**src/rtl/fifo_wr_arbiter.sv**
```systemverilog
// fifo_wr_arbiter
//   Round-robin arbiter sharing one async-FIFO write port between NREQ
//   valid/ready producers in the wclk domain. Each grant carries a burst of
//   up to MAX_BURST beats. Every pushed beat is tagged {src_id, payload} so
//   the read side can demultiplex it. A grant whose owner goes quiet for
//   TIMEOUT cycles is released. FIFO full stalls the burst without losing
//   the grant.
module fifo_wr_arbiter #(
  parameter int NREQ      = 4,
  parameter int DATA_W    = 8,
  parameter int IDW       = 2,
  parameter int MAX_BURST = 4,
  parameter int TIMEOUT   = 8
) (
  input  logic                   wclk,
  input  logic                   rst,
  input  logic [NREQ-1:0]        req_valid,
  input  logic [NREQ*DATA_W-1:0] req_data,
  input  logic [NREQ-1:0]        req_last,
  output logic [NREQ-1:0]        req_ready,
  input  logic                   fifo_full,
  output logic                   fifo_push,
  output logic [IDW+DATA_W-1:0]  fifo_din,
  output logic [NREQ-1:0]        grant,
  output logic                   busy
);

  localparam int BCW = (MAX_BURST > 1) ? $clog2(MAX_BURST) : 1;
  localparam int TCW = (TIMEOUT > 1) ? $clog2(TIMEOUT) : 1;

  typedef enum logic [0:0] {
    S_IDLE  = 1'b0,
    S_BURST = 1'b1
  } state_t;

  state_t          state_q;
  logic [IDW-1:0]  owner_q;
  logic [IDW-1:0]  rr_ptr_q;
  logic [NREQ-1:0] grant_q;
  logic [BCW-1:0]  beat_cnt_q;
  logic [TCW-1:0]  idle_cnt_q;
  logic            busy_q;

  logic            any_valid_s;
  logic [IDW-1:0]  owner_d;
  logic [IDW-1:0]  rr_ptr_d;
  logic            burst_end_s;
  logic            timeout_s;
  logic            release_s;

  // First valid requester at or above ptr, wrapping modulo NREQ.
  function automatic logic [IDW-1:0] rr_pick(input logic [NREQ-1:0] valid,
                                             input logic [IDW-1:0]  ptr);
    logic [IDW-1:0] pick;
    logic           found;
    int             idx;
    pick  = ptr;
    found = 1'b0;
    for (int k = 0; k < NREQ; k++) begin
      idx = (int'(ptr) + k) % NREQ;
      if (!found && valid[idx]) begin
        pick  = IDW'(idx);
        found = 1'b1;
      end else begin
        pick  = pick;
      end
    end
    return pick;
  endfunction

  // Arbitration choice for the next grant and the pointer after the current owner.
  always_comb begin
    any_valid_s = |req_valid;
    owner_d     = rr_pick(req_valid, rr_ptr_q);
    rr_ptr_d    = IDW'((int'(owner_q) + 1) % NREQ);
  end

  // Write-port datapath and handshake, driven from the registered owner.
  always_comb begin
    req_ready = {NREQ{1'b0}};
    fifo_push = 1'b0;
    fifo_din  = {(IDW+DATA_W){1'b0}};
    if (state_q == S_BURST) begin
      req_ready[owner_q] = ~fifo_full;
      fifo_push          = req_valid[owner_q] & ~fifo_full;
      fifo_din           = {owner_q, req_data[int'(owner_q)*DATA_W +: DATA_W]};
    end else begin
      req_ready = {NREQ{1'b0}};
      fifo_push = 1'b0;
      fifo_din  = {(IDW+DATA_W){1'b0}};
    end
  end

  // Grant release: packet end, burst limit, or owner idle too long.
  always_comb begin
    burst_end_s = req_last[owner_q] | (beat_cnt_q == BCW'(MAX_BURST - 1));
    timeout_s   = (idle_cnt_q == TCW'(TIMEOUT - 1));
    release_s   = 1'b0;
    if (state_q == S_BURST) begin
      release_s = (fifo_push & burst_end_s) |
                  (~fifo_full & ~req_valid[owner_q] & timeout_s);
    end else begin
      release_s = 1'b0;
    end
  end

  // Arbiter FSM with registered grant and busy outputs.
  always_ff @(posedge wclk or negedge rst) begin
    if (!rst) begin
      state_q    <= S_IDLE;
      owner_q    <= {IDW{1'b0}};
      rr_ptr_q   <= {IDW{1'b0}};
      grant_q    <= {NREQ{1'b0}};
      beat_cnt_q <= {BCW{1'b0}};
      idle_cnt_q <= {TCW{1'b0}};
      busy_q     <= 1'b0;
    end else begin
      case (state_q)
        S_IDLE: begin
          if (any_valid_s) begin
            state_q    <= S_BURST;
            owner_q    <= owner_d;
            grant_q    <= {{(NREQ-1){1'b0}}, 1'b1} << owner_d;
            beat_cnt_q <= {BCW{1'b0}};
            idle_cnt_q <= {TCW{1'b0}};
            busy_q     <= 1'b1;
          end else begin
            state_q <= S_IDLE;
            grant_q <= {NREQ{1'b0}};
            busy_q  <= 1'b0;
          end
        end
        S_BURST: begin
          if (release_s) begin
            state_q    <= S_IDLE;
            rr_ptr_q   <= rr_ptr_d;
            grant_q    <= {NREQ{1'b0}};
            beat_cnt_q <= {BCW{1'b0}};
            idle_cnt_q <= {TCW{1'b0}};
            busy_q     <= 1'b0;
          end else if (fifo_push) begin
            beat_cnt_q <= beat_cnt_q + BCW'(1);
            idle_cnt_q <= {TCW{1'b0}};
          end else if (!fifo_full) begin
            idle_cnt_q <= idle_cnt_q + TCW'(1);
          end else begin
            // FIFO full: stall with grant and counters frozen
            beat_cnt_q <= beat_cnt_q;
            idle_cnt_q <= idle_cnt_q;
          end
        end
        default: begin
          state_q    <= S_IDLE;
          grant_q    <= {NREQ{1'b0}};
          beat_cnt_q <= {BCW{1'b0}};
          idle_cnt_q <= {TCW{1'b0}};
          busy_q     <= 1'b0;
        end
      endcase
    end
  end

  assign grant = grant_q;
  assign busy  = busy_q;

endmodule

```
**config.mk**
```make
export PLATFORM = asap7
export DESIGN_NAME = fifo_wr_arbiter
export DESIGN_NICKNAME = d
export VERILOG_FILES = /design/src/rtl/fifo_wr_arbiter.sv
export SDC_FILE = /design/constraint.sdc
export NUM_CORES = 1
export LEC_CHECK = 0
export BUFFER_PORTS_ARGS = -buffer_cell BUFx2_ASAP7_75t_R
export CORE_ASPECT_RATIO = 1.5
export CORE_MARGIN = 2
export CORE_UTILIZATION = 25
export CORNER = BC
export CTS_CLUSTER_SIZE = 8
export DETAILED_ROUTE_END_ITERATION = 8
export PLACE_DENSITY = 0.46
export SLEW_MARGIN = 25
export SYNTH_ARGS = -nofsm -noshare
export SYNTH_HDL_FRONTEND = slang
export SYNTH_SLANG_ARGS = --single-unit
```
**constraint.sdc**
```tcl
# times in ps, capacitances in fF
create_clock -name wclk -period 600 [get_ports wclk]
set_input_delay 30 -clock wclk [delete_from_list [all_inputs] [get_ports wclk]]
set_output_delay 30 -clock wclk [all_outputs]
set_load 0.5 [all_outputs]
```
**asap7_excerpts/config.mk**
```make
# From asap7/config.mk (excerpt)
# A value set with ?= is a default, which the design's own settings replace.
export DONT_USE_CELLS          = *x1p*_ASAP7* *xp*_ASAP7*
export DONT_USE_CELLS          += SDF* ICG*
export MIN_ROUTING_LAYER       ?= M2
export MIN_CLK_ROUTING_LAYER   ?= M4
export MAX_ROUTING_LAYER       ?= M7
```
**asap7_excerpts/tech.lef**
```lef
# From asap7/lef/asap7_tech_1x_201209.lef (excerpt)
LAYER M2
  TYPE ROUTING ;
  DIRECTION HORIZONTAL ;
  WIDTH 0.018 ;
  PITCH 0.045 0.036 ;
END M2
LAYER M3
  TYPE ROUTING ;
  DIRECTION VERTICAL ;
  PITCH 0.036 ;
  WIDTH 0.018 ;
END M3
LAYER M4
  TYPE ROUTING ;
  DIRECTION HORIZONTAL ;
  PITCH 0.048 ;
  WIDTH 0.024 ;
END M4
LAYER M5
  TYPE ROUTING ;
  DIRECTION VERTICAL ;
  PITCH 0.048 ;
  WIDTH 0.024 ;
END M5
LAYER M6
  TYPE ROUTING ;
  DIRECTION HORIZONTAL ;
  PITCH 0.064 ;
  WIDTH 0.032 ;
END M6
LAYER M7
  TYPE ROUTING ;
  DIRECTION VERTICAL ;
  PITCH 0.064 ;
  WIDTH 0.032 ;
  TYPE ROUTING ;
  DIRECTION VERTICAL ;
END M7
# From asap7/lef/asap7sc7p5t_28_R_1x_220121a.lef (excerpt)
SITE asap7sc7p5t
  CLASS CORE ;
  SIZE 0.054 BY 0.270 ;
END asap7sc7p5t
```
**asap7_excerpts/setRC.tcl**
```tcl
# From asap7/setRC.tcl (excerpt)
# Resistance in kohm and capacitance in fF, per um of wire. Final timing uses extracted values instead.
set_layer_rc -layer M2 -resistance 4.62311E-02 -capacitance 1.84542E-01
set_layer_rc -layer M3 -resistance 3.63251E-02 -capacitance 1.53955E-01
set_layer_rc -layer M4 -resistance 2.03083E-02 -capacitance 1.89434E-01
set_layer_rc -layer M5 -resistance 1.93005E-02 -capacitance 1.71593E-01
set_layer_rc -layer M6 -resistance 1.18619E-02 -capacitance 1.76146E-01
set_layer_rc -layer M7 -resistance 1.25311E-02 -capacitance 1.47030E-01
set_wire_rc -signal -resistance 3.23151E-02 -capacitance 1.73323E-01
set_wire_rc -clock -resistance 5.13971E-02 -capacitance 1.44549E-01
```
**asap7_excerpts/cells.lib**
```liberty
/* Parts of the Liberty data used for synthesis and timing (excerpt, values as in the source). It
   holds, for a selection of cell families, the type with the most total area after synthesis. Some
   cells of the worst setup path after synthesis are included. Delay tables are given for some arcs
   of that path, cut to the rows and columns near its slews and loads. Where several tables fit an
   arc's edges, the slowest sets its delay; tables that set no delay on this path are left out.
   Further tables are examples, with their first few index points only. Units and nominal
   conditions, the same in each file, are given once. Other cells, attributes and tables are
   omitted. */
/* asap7/lib/NLDM/asap7sc7p5t_AO_RVT_FF_nldm_211120.lib.gz */
library (asap7sc7p5t_AO_RVT_FF_nldm_211120) {
  delay_model : table_lookup;
  capacitive_load_unit (1,ff);
  leakage_power_unit : "1pW";
  time_unit : "1ps";
  voltage_unit : "1V";
  nom_temperature : 0;
  nom_voltage : 0.77;
  operating_conditions (PVT_0P77V_0C) {
    process : 1;
    temperature : 0;
    voltage : 0.77;
  }
  lu_table_template (delay_template_7x7_x1) {
    variable_1 : input_net_transition;
    variable_2 : total_output_net_capacitance;
  }
  cell (AO21x1_ASAP7_75t_R) {
    area : 0.08748;
    leakage_power () {
      value : 82.0151;
    }
    pin (Y) {
      direction : output;
      function : "(A1 * A2) + (B)";
      max_capacitance : 46.08;
    }
    pin (A1) {
      direction : input;
      capacitance : 0.620008;
      rise_capacitance : 0.620008;
      fall_capacitance : 0.611597;
    }
    pin (A2) {
      direction : input;
      capacitance : 0.634173;
      rise_capacitance : 0.634173;
      fall_capacitance : 0.634001;
    }
    pin (B) {
      direction : input;
      capacitance : 0.634463;
      rise_capacitance : 0.626818;
      fall_capacitance : 0.634463;
    }
  }
  cell (AO221x2_ASAP7_75t_R) {
    area : 0.16038;
    pin (Y) {
      direction : output;
      function : "(A1 * A2) + (B1 * B2) + (C)";
      max_capacitance : 92.16;
      timing () {
        related_pin : "B2";
        timing_sense : positive_unate;
        timing_type : combinational;
        when : "(A1 * !A2 * B1 * !C)";
        cell_rise (delay_template_7x7_x1) {
          index_1 ("5, 10, 20, 40");
          index_2 ("1.44, 2.88");
          values ( \
            "20.7179, 23.6642", \
            "21.6339, 24.5771", \
            "23.5078, 26.4467", \
            "26.6513, 29.6361" \
          );
        }
      }
    }
    pin (A1) {
      direction : input;
      capacitance : 0.523944;
      rise_capacitance : 0.516695;
      fall_capacitance : 0.523944;
    }
    pin (A2) {
      direction : input;
      capacitance : 0.489429;
      rise_capacitance : 0.487333;
      fall_capacitance : 0.489429;
    }
    pin (B1) {
      direction : input;
      capacitance : 0.570629;
      rise_capacitance : 0.570541;
      fall_capacitance : 0.570629;
    }
    pin (B2) {
      direction : input;
      capacitance : 0.537131;
      rise_capacitance : 0.537131;
      fall_capacitance : 0.532441;
    }
    pin (C) {
      direction : input;
      capacitance : 0.533998;
      rise_capacitance : 0.526702;
      fall_capacitance : 0.533998;
    }
  }
}
/* asap7/lib/NLDM/asap7sc7p5t_INVBUF_RVT_FF_nldm_220122.lib.gz */
library (asap7sc7p5t_INVBUF_RVT_FF_nldm_211120) {
  lu_table_template (delay_template_7x7_x1) {
    variable_1 : input_net_transition;
    variable_2 : total_output_net_capacitance;
  }
  cell (BUFx6f_ASAP7_75t_R) {
    area : 0.1458;
    pin (Y) {
      direction : output;
      function : "A";
      max_capacitance : 184.32;
      timing () {
        related_pin : "A";
        timing_sense : positive_unate;
        timing_type : combinational;
        cell_rise (delay_template_7x7_x1) {
          index_1 ("20, 40, 80");
          index_2 ("5.76, 11.52, 23.04");
          values ( \
            "17.0001, 19.9247, 25.3504", \
            "20.5212, 23.5191, 28.9429", \
            "25.1298, 28.2278, 33.6601" \
          );
        }
      }
    }
    pin (A) {
      direction : input;
      capacitance : 1.33316;
      rise_capacitance : 1.33316;
      fall_capacitance : 1.32962;
    }
  }
}
/* asap7/lib/NLDM/asap7sc7p5t_OA_RVT_FF_nldm_211120.lib.gz */
library (asap7sc7p5t_OA_RVT_FF_nldm_211120) {
  lu_table_template (delay_template_7x7_x1) {
    variable_1 : input_net_transition;
    variable_2 : total_output_net_capacitance;
  }
  cell (OA211x2_ASAP7_75t_R) {
    area : 0.11664;
    pin (Y) {
      direction : output;
      function : "(A1 * B * C) + (A2 * B * C)";
      max_capacitance : 92.16;
      timing () {
        related_pin : "B";
        timing_sense : positive_unate;
        timing_type : combinational;
        when : "(A1 * A2 * C)";
        cell_fall (delay_template_7x7_x1) {
          index_1 ("5, 10");
          index_2 ("1.44, 2.88, 5.76");
          values ( \
            "25.5709, 28.4498, 33.0229", \
            "27.1545, 30.0301, 34.6137" \
          );
        }
      }
    }
    pin (A1) {
      direction : input;
      capacitance : 0.541166;
      rise_capacitance : 0.536639;
      fall_capacitance : 0.541166;
    }
    pin (A2) {
      direction : input;
      capacitance : 0.570419;
      rise_capacitance : 0.570067;
      fall_capacitance : 0.570419;
    }
    pin (B) {
      direction : input;
      capacitance : 0.437017;
      rise_capacitance : 0.437017;
      fall_capacitance : 0.430291;
    }
    pin (C) {
      direction : input;
      capacitance : 0.447261;
      rise_capacitance : 0.447261;
      fall_capacitance : 0.439142;
    }
  }
  cell (OA33x2_ASAP7_75t_R) {
    area : 0.1458;
    pin (Y) {
      direction : output;
      function : "(A1 * B1) + (A1 * B2) + (A1 * B3) + (A2 * B1) + (A2 * B2) + (A2 * B3) + (A3 * B1) + (A3 * B2) + (A3 * B3)";
      max_capacitance : 92.16;
      timing () {
        related_pin : "B3";
        timing_sense : positive_unate;
        timing_type : combinational;
        when : "(A1 * !A2 * !A3 * !B1 * !B2)";
        cell_rise (delay_template_7x7_x1) {
          index_1 ("10, 20, 40");
          index_2 ("2.88, 5.76, 11.52");
          values ( \
            "22.1623, 26.6814, 34.7721", \
            "25.1619, 29.5397, 37.6186", \
            "29.7909, 34.3583, 42.4697" \
          );
        }
      }
    }
    pin (A1) {
      direction : input;
      capacitance : 0.578531;
      rise_capacitance : 0.577624;
      fall_capacitance : 0.578531;
    }
    pin (A2) {
      direction : input;
      capacitance : 0.549407;
      rise_capacitance : 0.548142;
      fall_capacitance : 0.549407;
    }
    pin (A3) {
      direction : input;
      capacitance : 0.613542;
      rise_capacitance : 0.613542;
      fall_capacitance : 0.606359;
    }
    pin (B1) {
      direction : input;
      capacitance : 0.612837;
      rise_capacitance : 0.605274;
      fall_capacitance : 0.612837;
    }
    pin (B2) {
      direction : input;
      capacitance : 0.593412;
      rise_capacitance : 0.585787;
      fall_capacitance : 0.593412;
    }
    pin (B3) {
      direction : input;
      capacitance : 0.648884;
      rise_capacitance : 0.648884;
      fall_capacitance : 0.648572;
    }
  }
}
/* asap7/lib/NLDM/asap7sc7p5t_SIMPLE_RVT_FF_nldm_211120.lib.gz */
library (asap7sc7p5t_SIMPLE_RVT_FF_nldm_250407) {
  lu_table_template (delay_template_7x7) {
    variable_1 : input_net_transition;
    variable_2 : total_output_net_capacitance;
  }
  cell (AND2x2_ASAP7_75t_R) {
    area : 0.08748;
    cell_leakage_power : 91.3895;
    leakage_power () {
      value : 91.3895;
    }
    pin (Y) {
      direction : output;
      function : "(A * B)";
      max_capacitance : 92.16;
    }
    pin (A) {
      direction : input;
      capacitance : 0.565527;
      rise_capacitance : 0.565527;
      fall_capacitance : 0.554236;
    }
    pin (B) {
      direction : input;
      capacitance : 0.577011;
      rise_capacitance : 0.576139;
      fall_capacitance : 0.577011;
    }
  }
  cell (AND3x1_ASAP7_75t_R) {
    area : 0.08748;
    pin (Y) {
      direction : output;
      function : "(A * B * C)";
      max_capacitance : 46.08;
      timing () {
        related_pin : "B";
        timing_sense : positive_unate;
        timing_type : combinational;
        cell_rise (delay_template_7x7) {
          index_1 ("10, 20, 40, 80");
          index_2 ("0.72, 1.44");
          values ( \
            "17.7186, 20.3156", \
            "19.5793, 22.1907", \
            "22.2795, 24.9614", \
            "26.2325, 28.9676" \
          );
        }
      }
    }
    pin (A) {
      direction : input;
      capacitance : 0.653322;
      rise_capacitance : 0.652422;
      fall_capacitance : 0.653322;
    }
    pin (B) {
      direction : input;
      capacitance : 0.612447;
      rise_capacitance : 0.612447;
      fall_capacitance : 0.601276;
    }
    pin (C) {
      direction : input;
      capacitance : 0.645417;
      rise_capacitance : 0.645417;
      fall_capacitance : 0.633478;
    }
  }
  cell (NAND2x1_ASAP7_75t_R) {
    area : 0.08748;
    pin (Y) {
      direction : output;
      function : "(!A) + (!B)";
      max_capacitance : 46.08;
      timing () {
        related_pin : "B";
        timing_sense : negative_unate;
        timing_type : combinational;
        cell_fall (delay_template_7x7) {
          index_1 ("10, 20");
          index_2 ("0.72, 1.44, 2.88");
          values ( \
            "6.2146, 8.04685, 11.0664", \
            "7.52647, 9.95867, 13.8238" \
          );
        }
      }
    }
    pin (A) {
      direction : input;
      capacitance : 1.07898;
      rise_capacitance : 1.07898;
      fall_capacitance : 1.04531;
    }
    pin (B) {
      direction : input;
      capacitance : 1.08055;
      rise_capacitance : 1.07894;
      fall_capacitance : 1.08055;
    }
  }
}
/* asap7/lib/NLDM/asap7sc7p5t_SEQ_RVT_FF_nldm_220123.lib */
library (asap7sc7p5t_SEQ_RVT_FF_nldm_220123) {
  lu_table_template (delay_template_7x7) {
    variable_1 : input_net_transition;
    variable_2 : total_output_net_capacitance;
  }
  power_lut_template (passive_power_template_7x1) {
    variable_1 : input_transition_time;
  }
  cell (DFFASRHQNx1_ASAP7_75t_R) {
    area : 0.37908;
    leakage_power () {
      value : 190.671;
    }
    pin (QN) {
      direction : output;
      function : "IQN";
      max_capacitance : 46.08;
      timing () {
        related_pin : "CLK";
        timing_sense : non_unate;
        timing_type : rising_edge;
        cell_rise (delay_template_7x7) {
          index_1 ("5, 10, 20");
          index_2 ("0.72, 1.44, 2.88");
          values ( \
            "36.9439, 40.4758, 46.3054", \
            "38.459, 42.001, 47.8334", \
            "41.1668, 44.7092, 50.5411" \
          );
        }
      }
    }
    pin (CLK) {
      direction : input;
      capacitance : 0.503152;
      rise_capacitance : 0.503152;
      fall_capacitance : 0.502958;
      internal_power () {
        when : "(!D * !RESETN * !SETN * !QN)";
        rise_power (passive_power_template_7x1) {
          index_1 ("5, 10, 20");
          values ( \
            "0.3345, 0.32966, 0.324972" \
          );
        }
      }
    }
    pin (D) {
      direction : input;
      capacitance : 0.623429;
      rise_capacitance : 0.623429;
      fall_capacitance : 0.620511;
    }
    pin (RESETN) {
      direction : input;
      capacitance : 0.802909;
      rise_capacitance : 0.802909;
      fall_capacitance : 0.800303;
    }
    pin (SETN) {
      direction : input;
      capacitance : 1.16446;
      rise_capacitance : 1.16211;
      fall_capacitance : 1.16446;
    }
    ff (IQN,IQNN) {
      clear : "!SETN";
      clocked_on : "CLK";
      next_state : "!D";
      preset : "!RESETN";
    }
  }
}
```
The excerpt's cells in the synthesized netlist.
Cells by type: DFFASRHQNx1 (number 15, area 5.686 um2); AO21x1 (number 21, area 1.837 um2); AND2x2 (number 20, area 1.750 um2); OA211x2 (number 11, area 1.283 um2); NAND2x1 (number 9, area 0.787 um2); AND3x1 (number 5, area 0.437 um2); AO221x2 (number 1, area 0.160 um2); BUFx6f (number 1, area 0.146 um2); OA33x2 (number 1, area 0.146 um2); other types (20) (number 82, area 7.407 um2); all cells (number 166, area 19.639 um2).

Slew, load and delay along the worst setup path after synthesis. OpenSTA, ideal clock, no wires.

Path type: reg2reg. Launch clock arrival: 0.0 ps.

Arcs: DFFASRHQNx1 (timing arc CLK to QN, edge in and out rise to rise, input transition 0.0 ps, fanout 2, load 2.02 fF, cell delay 41.3 ps); BUFx6f (timing arc A to Y, edge in and out rise to rise, input transition 22.0 ps, fanout 10, load 7.37 fF, cell delay 18.2 ps); NAND2x1 (timing arc B to Y, edge in and out rise to fall, input transition 11.1 ps, fanout 2, load 1.06 fF, cell delay 7.3 ps); OA211x2 (timing arc B to Y, edge in and out fall to fall, input transition 9.0 ps, fanout 1, load 1.24 fF, cell delay 26.4 ps); AOI21x1 (timing arc B to Y, edge in and out fall to rise, input transition 10.8 ps, fanout 5, load 3.12 fF, cell delay 15.5 ps); OA33x2 (timing arc B3 to Y, edge in and out rise to rise, input transition 23.6 ps, fanout 7, load 5.75 fF, cell delay 30.4 ps); AND3x1 (timing arc B to Y, edge in and out rise to rise, input transition 21.9 ps, fanout 2, load 1.17 fF, cell delay 21.5 ps); AO221x2 (timing arc B2 to Y, edge in and out rise to rise, input transition 12.0 ps, fanout 1, load 0.62 fF, cell delay 20.3 ps).

Data arrival time: 180.9 ps. Required time: 585.2 ps. Setup slack: 404.3 ps.

==> impl_metrics.tcl <==
set metrics [dict create \
    grt_pass1_wl_um 856 \
    drv_cap 0 \
    timing.slew.headroom_pct 51.8 \
    synth_seq_cells 15 \
    reg2reg_depth 6 \
    cts_root_buffer "BUFx2" \
    grt-ovfl-total 0 \
    track_usage_pct 4.00 \
    drt_first_iter_violations 27 \
    tightestPinTransition_ps 154 \
    synth_top_area_share_pct 29.0 \
    num_vias 1707 \
    synthCells 166 \
    end_kind "primary output" \
    drive_gt1_share_pct 52.3 \
    worstPathArrival_ps 317 \
    grt_max_degree 30 \
    drt-wirelength-per-cell_um 1.77 \
    numClockSinks 15 \
    start_kind "register" \
    clk-insertion-delay-late_ps 33 \
    avgSynthCellArea_um2 0.118 \
    peakVddDrop_mv 1.59 \
    synth.area.top_cells "DFFASRHQNx1 (29%), AO21x1 (9.4%), AND2x2 (8.9%), OA211x2 (6.5%), OR2x2 (5.3%)" \
    hold_buffers 0 \
    setup_viol 0 \
    diodes 0 \
    area_growth_pct 36.2 \
    antenna_left 0 \
    port_buffers 62 \
    fin_crit_ps 347 \
    crit_path_start "owner_q[1]" \
    hold_violations 0 \
    fin_nets 281 \
    routabilityCongestion 0.514 \
    wl_m4_um 74 \
    ys_types 29 \
    cts_setup_buffers 0 \
    cts_max_level 1 \
    fillers 433 \
    post-synth-top-area-cell "DFFASRHQNx1" \
    clkTransAtPathRegs_ps 19 \
    via_per_inst 5.42 \
    rows 39 \
    placed_cell_area_um2 26.2 \
    m3WireLength_um 271 \
    post_cts_resized 0 \
    post-route-period-util_pct 57.8 \
    netlist_area_um2 19.6 \
    die_h_um 14.9 \
    firstDrtPassIters 2 \
    status "complete, no violations" \
    final_cell_area_um2 26.7 \
    core_um2 75.6 \
    die_area_um2 167 \
    clock_path_buffers 2 \
    p_per_area_nw_per_um2 13100 \
    fin_skew_ps 2.93 \
    wl_um 556 \
    worst-path-max-fanout 29 \
    crit_type "register to primary output" \
    drv_slew 0 \
    synth_warnings 1 \
    tns_ps 0 \
    cellLeakagePower_nw 13.7 \
    critPathRequiredTime_ps 570 \
    start_util_pct 26.0 \
    rsz0062_at_grt "false" \
    hold_class "input port to asynchronous set/reset pin" \
    dieWidth_um 11.2 \
    drc_errors 0 \
    grt_pass1_vias 1654 \
    ys_seq_area_share_pct 29.0 \
    clock.fmax_mhz 2880 \
    cts-buffers-inserted 3 \
    rr_startpoint "owner_q[1]" \
    hpwl_um 469 \
    m2_length_um 184 \
    cts_tree "done" \
    io_pins 63 \
]
-- synthesized netlist by cell type (all sizes together) --
library cell	number
XOR2	1
OAI22	3
AO21	21
OA21	7
OA211	11
AO32	2
TIEHI	1
INV	16
AND3	5
OAI21	3
DFFASRHQN	15
OR2	12
NAND2	9
OR3	5
NOR2	9
AND2	21
AO22	2
OR5	1
OA22	2
AOI21	4
OA33	1
AO221	2
BUF	10
AO222	1
OR4	2
-- state kept, by name, indices dropped and copies added, names as in the netlist --
name / cells
grant: 4
idle_cnt_q: 3
beat_cnt_q: 2
owner_q: 2
rr_ptr_q: 2
busy: 1
state_q: 1
-- placed cells by master (no fill, tap or decap), drive strengths merged, types with 9 or more instances in the layout --
master	netlist	final
AND2	21	21
AO21	21	21
BUF	10	67
DFFASRHQN	15	15
INV	16	16
NAND2	9	9
NOR2	9	9
OA211	11	11
OR2	12	12
TIEHI	1	15
-- report_power, final --
| part | switching, W | leakage [nW] | internal (W) |
|---|---|---|---|
| logic | 0.0000884 | 11.7 | 0.000132 |
| registers | 0.0000379 | 1.70 | 0.0000619 |
| clock network | 0.0000126 | 0.359 | 0.0000180 |
-- metrics by stage --
step           cells  hold slack (ps)  utilization [%]  total power, W  worst slack, ps
6_report         315             11.5             35.4        0.000351              253
5_1_grt          315             11.4             35.4        0.000370              233
2_1_floorplan    180             13.1                -        0.000276              404
3_5_place_dp     310             35.2             34.7        0.000326              273
3_3_place_gp     310             35.1             34.7        0.000325              275
4_1_cts          314            0.407             35.3        0.000356              249
-- metal layers --
layer / vias to the layer above / share of wire (%) / global-route usage (%)
M2: 882 / 33 / 6.99
M4: 29 / 13 / 2.80
M6: 0 / 0 / 0
M1: 705 / - / -
M3: 91 / 49 / 8.10
M5: 0 / 4.7 / 1.74
M7: - / 0 / 0
-- final timing paths --
path	to	slack (ps)
worst max-delay path	fifo_din[6]	253
worst min-delay path	idle_cnt_q[1]	12
worst max register to register	beat_cnt_q[1]	268
worst min register to register	grant[1]	39
max in group asynchronous	owner_q[1]	577
min in group wclk	grant[3]	24
-- critical path, stage by stage, from the launching register on --
cell and delay, ps:
DFFASRHQNx1 104, INVx1 79, AO21x1 33, OR2x2 16, OA211x2 25, BUFx2 14
-- cell families (layout without fill, tap and decap cells) --
| group | Yosys count | count (layout) | share of synthesized area [%] |
|---|---|---|---|
| simple gates | 64 | 64 | 29.1 |
| compound gates | 59 | 59 | 33.1 |
| buf+inv | 26 | 83 | 7.80 |
| flops | 15 | 15 | 29.0 |
| other cells | 1 | 15 | 0.223 |
| xor+xnor | 1 | 1 | 0.817 |
-- area by class of cell --
cell class                      instances  area, um^2  share of cell area (%)
Tie cell                               15       0.656                    2.45
Clock buffer                            4       0.452                    1.69
Multi-Input combinational cell        124        12.4                    46.3
Timing Repair Buffer                   63        4.59                    17.2
Sequential cell                        15        5.69                    21.3
Inverter                               16       0.700                    2.62
Tap cell                               78        2.27                    8.51
(Power assumes the default switching activity.)
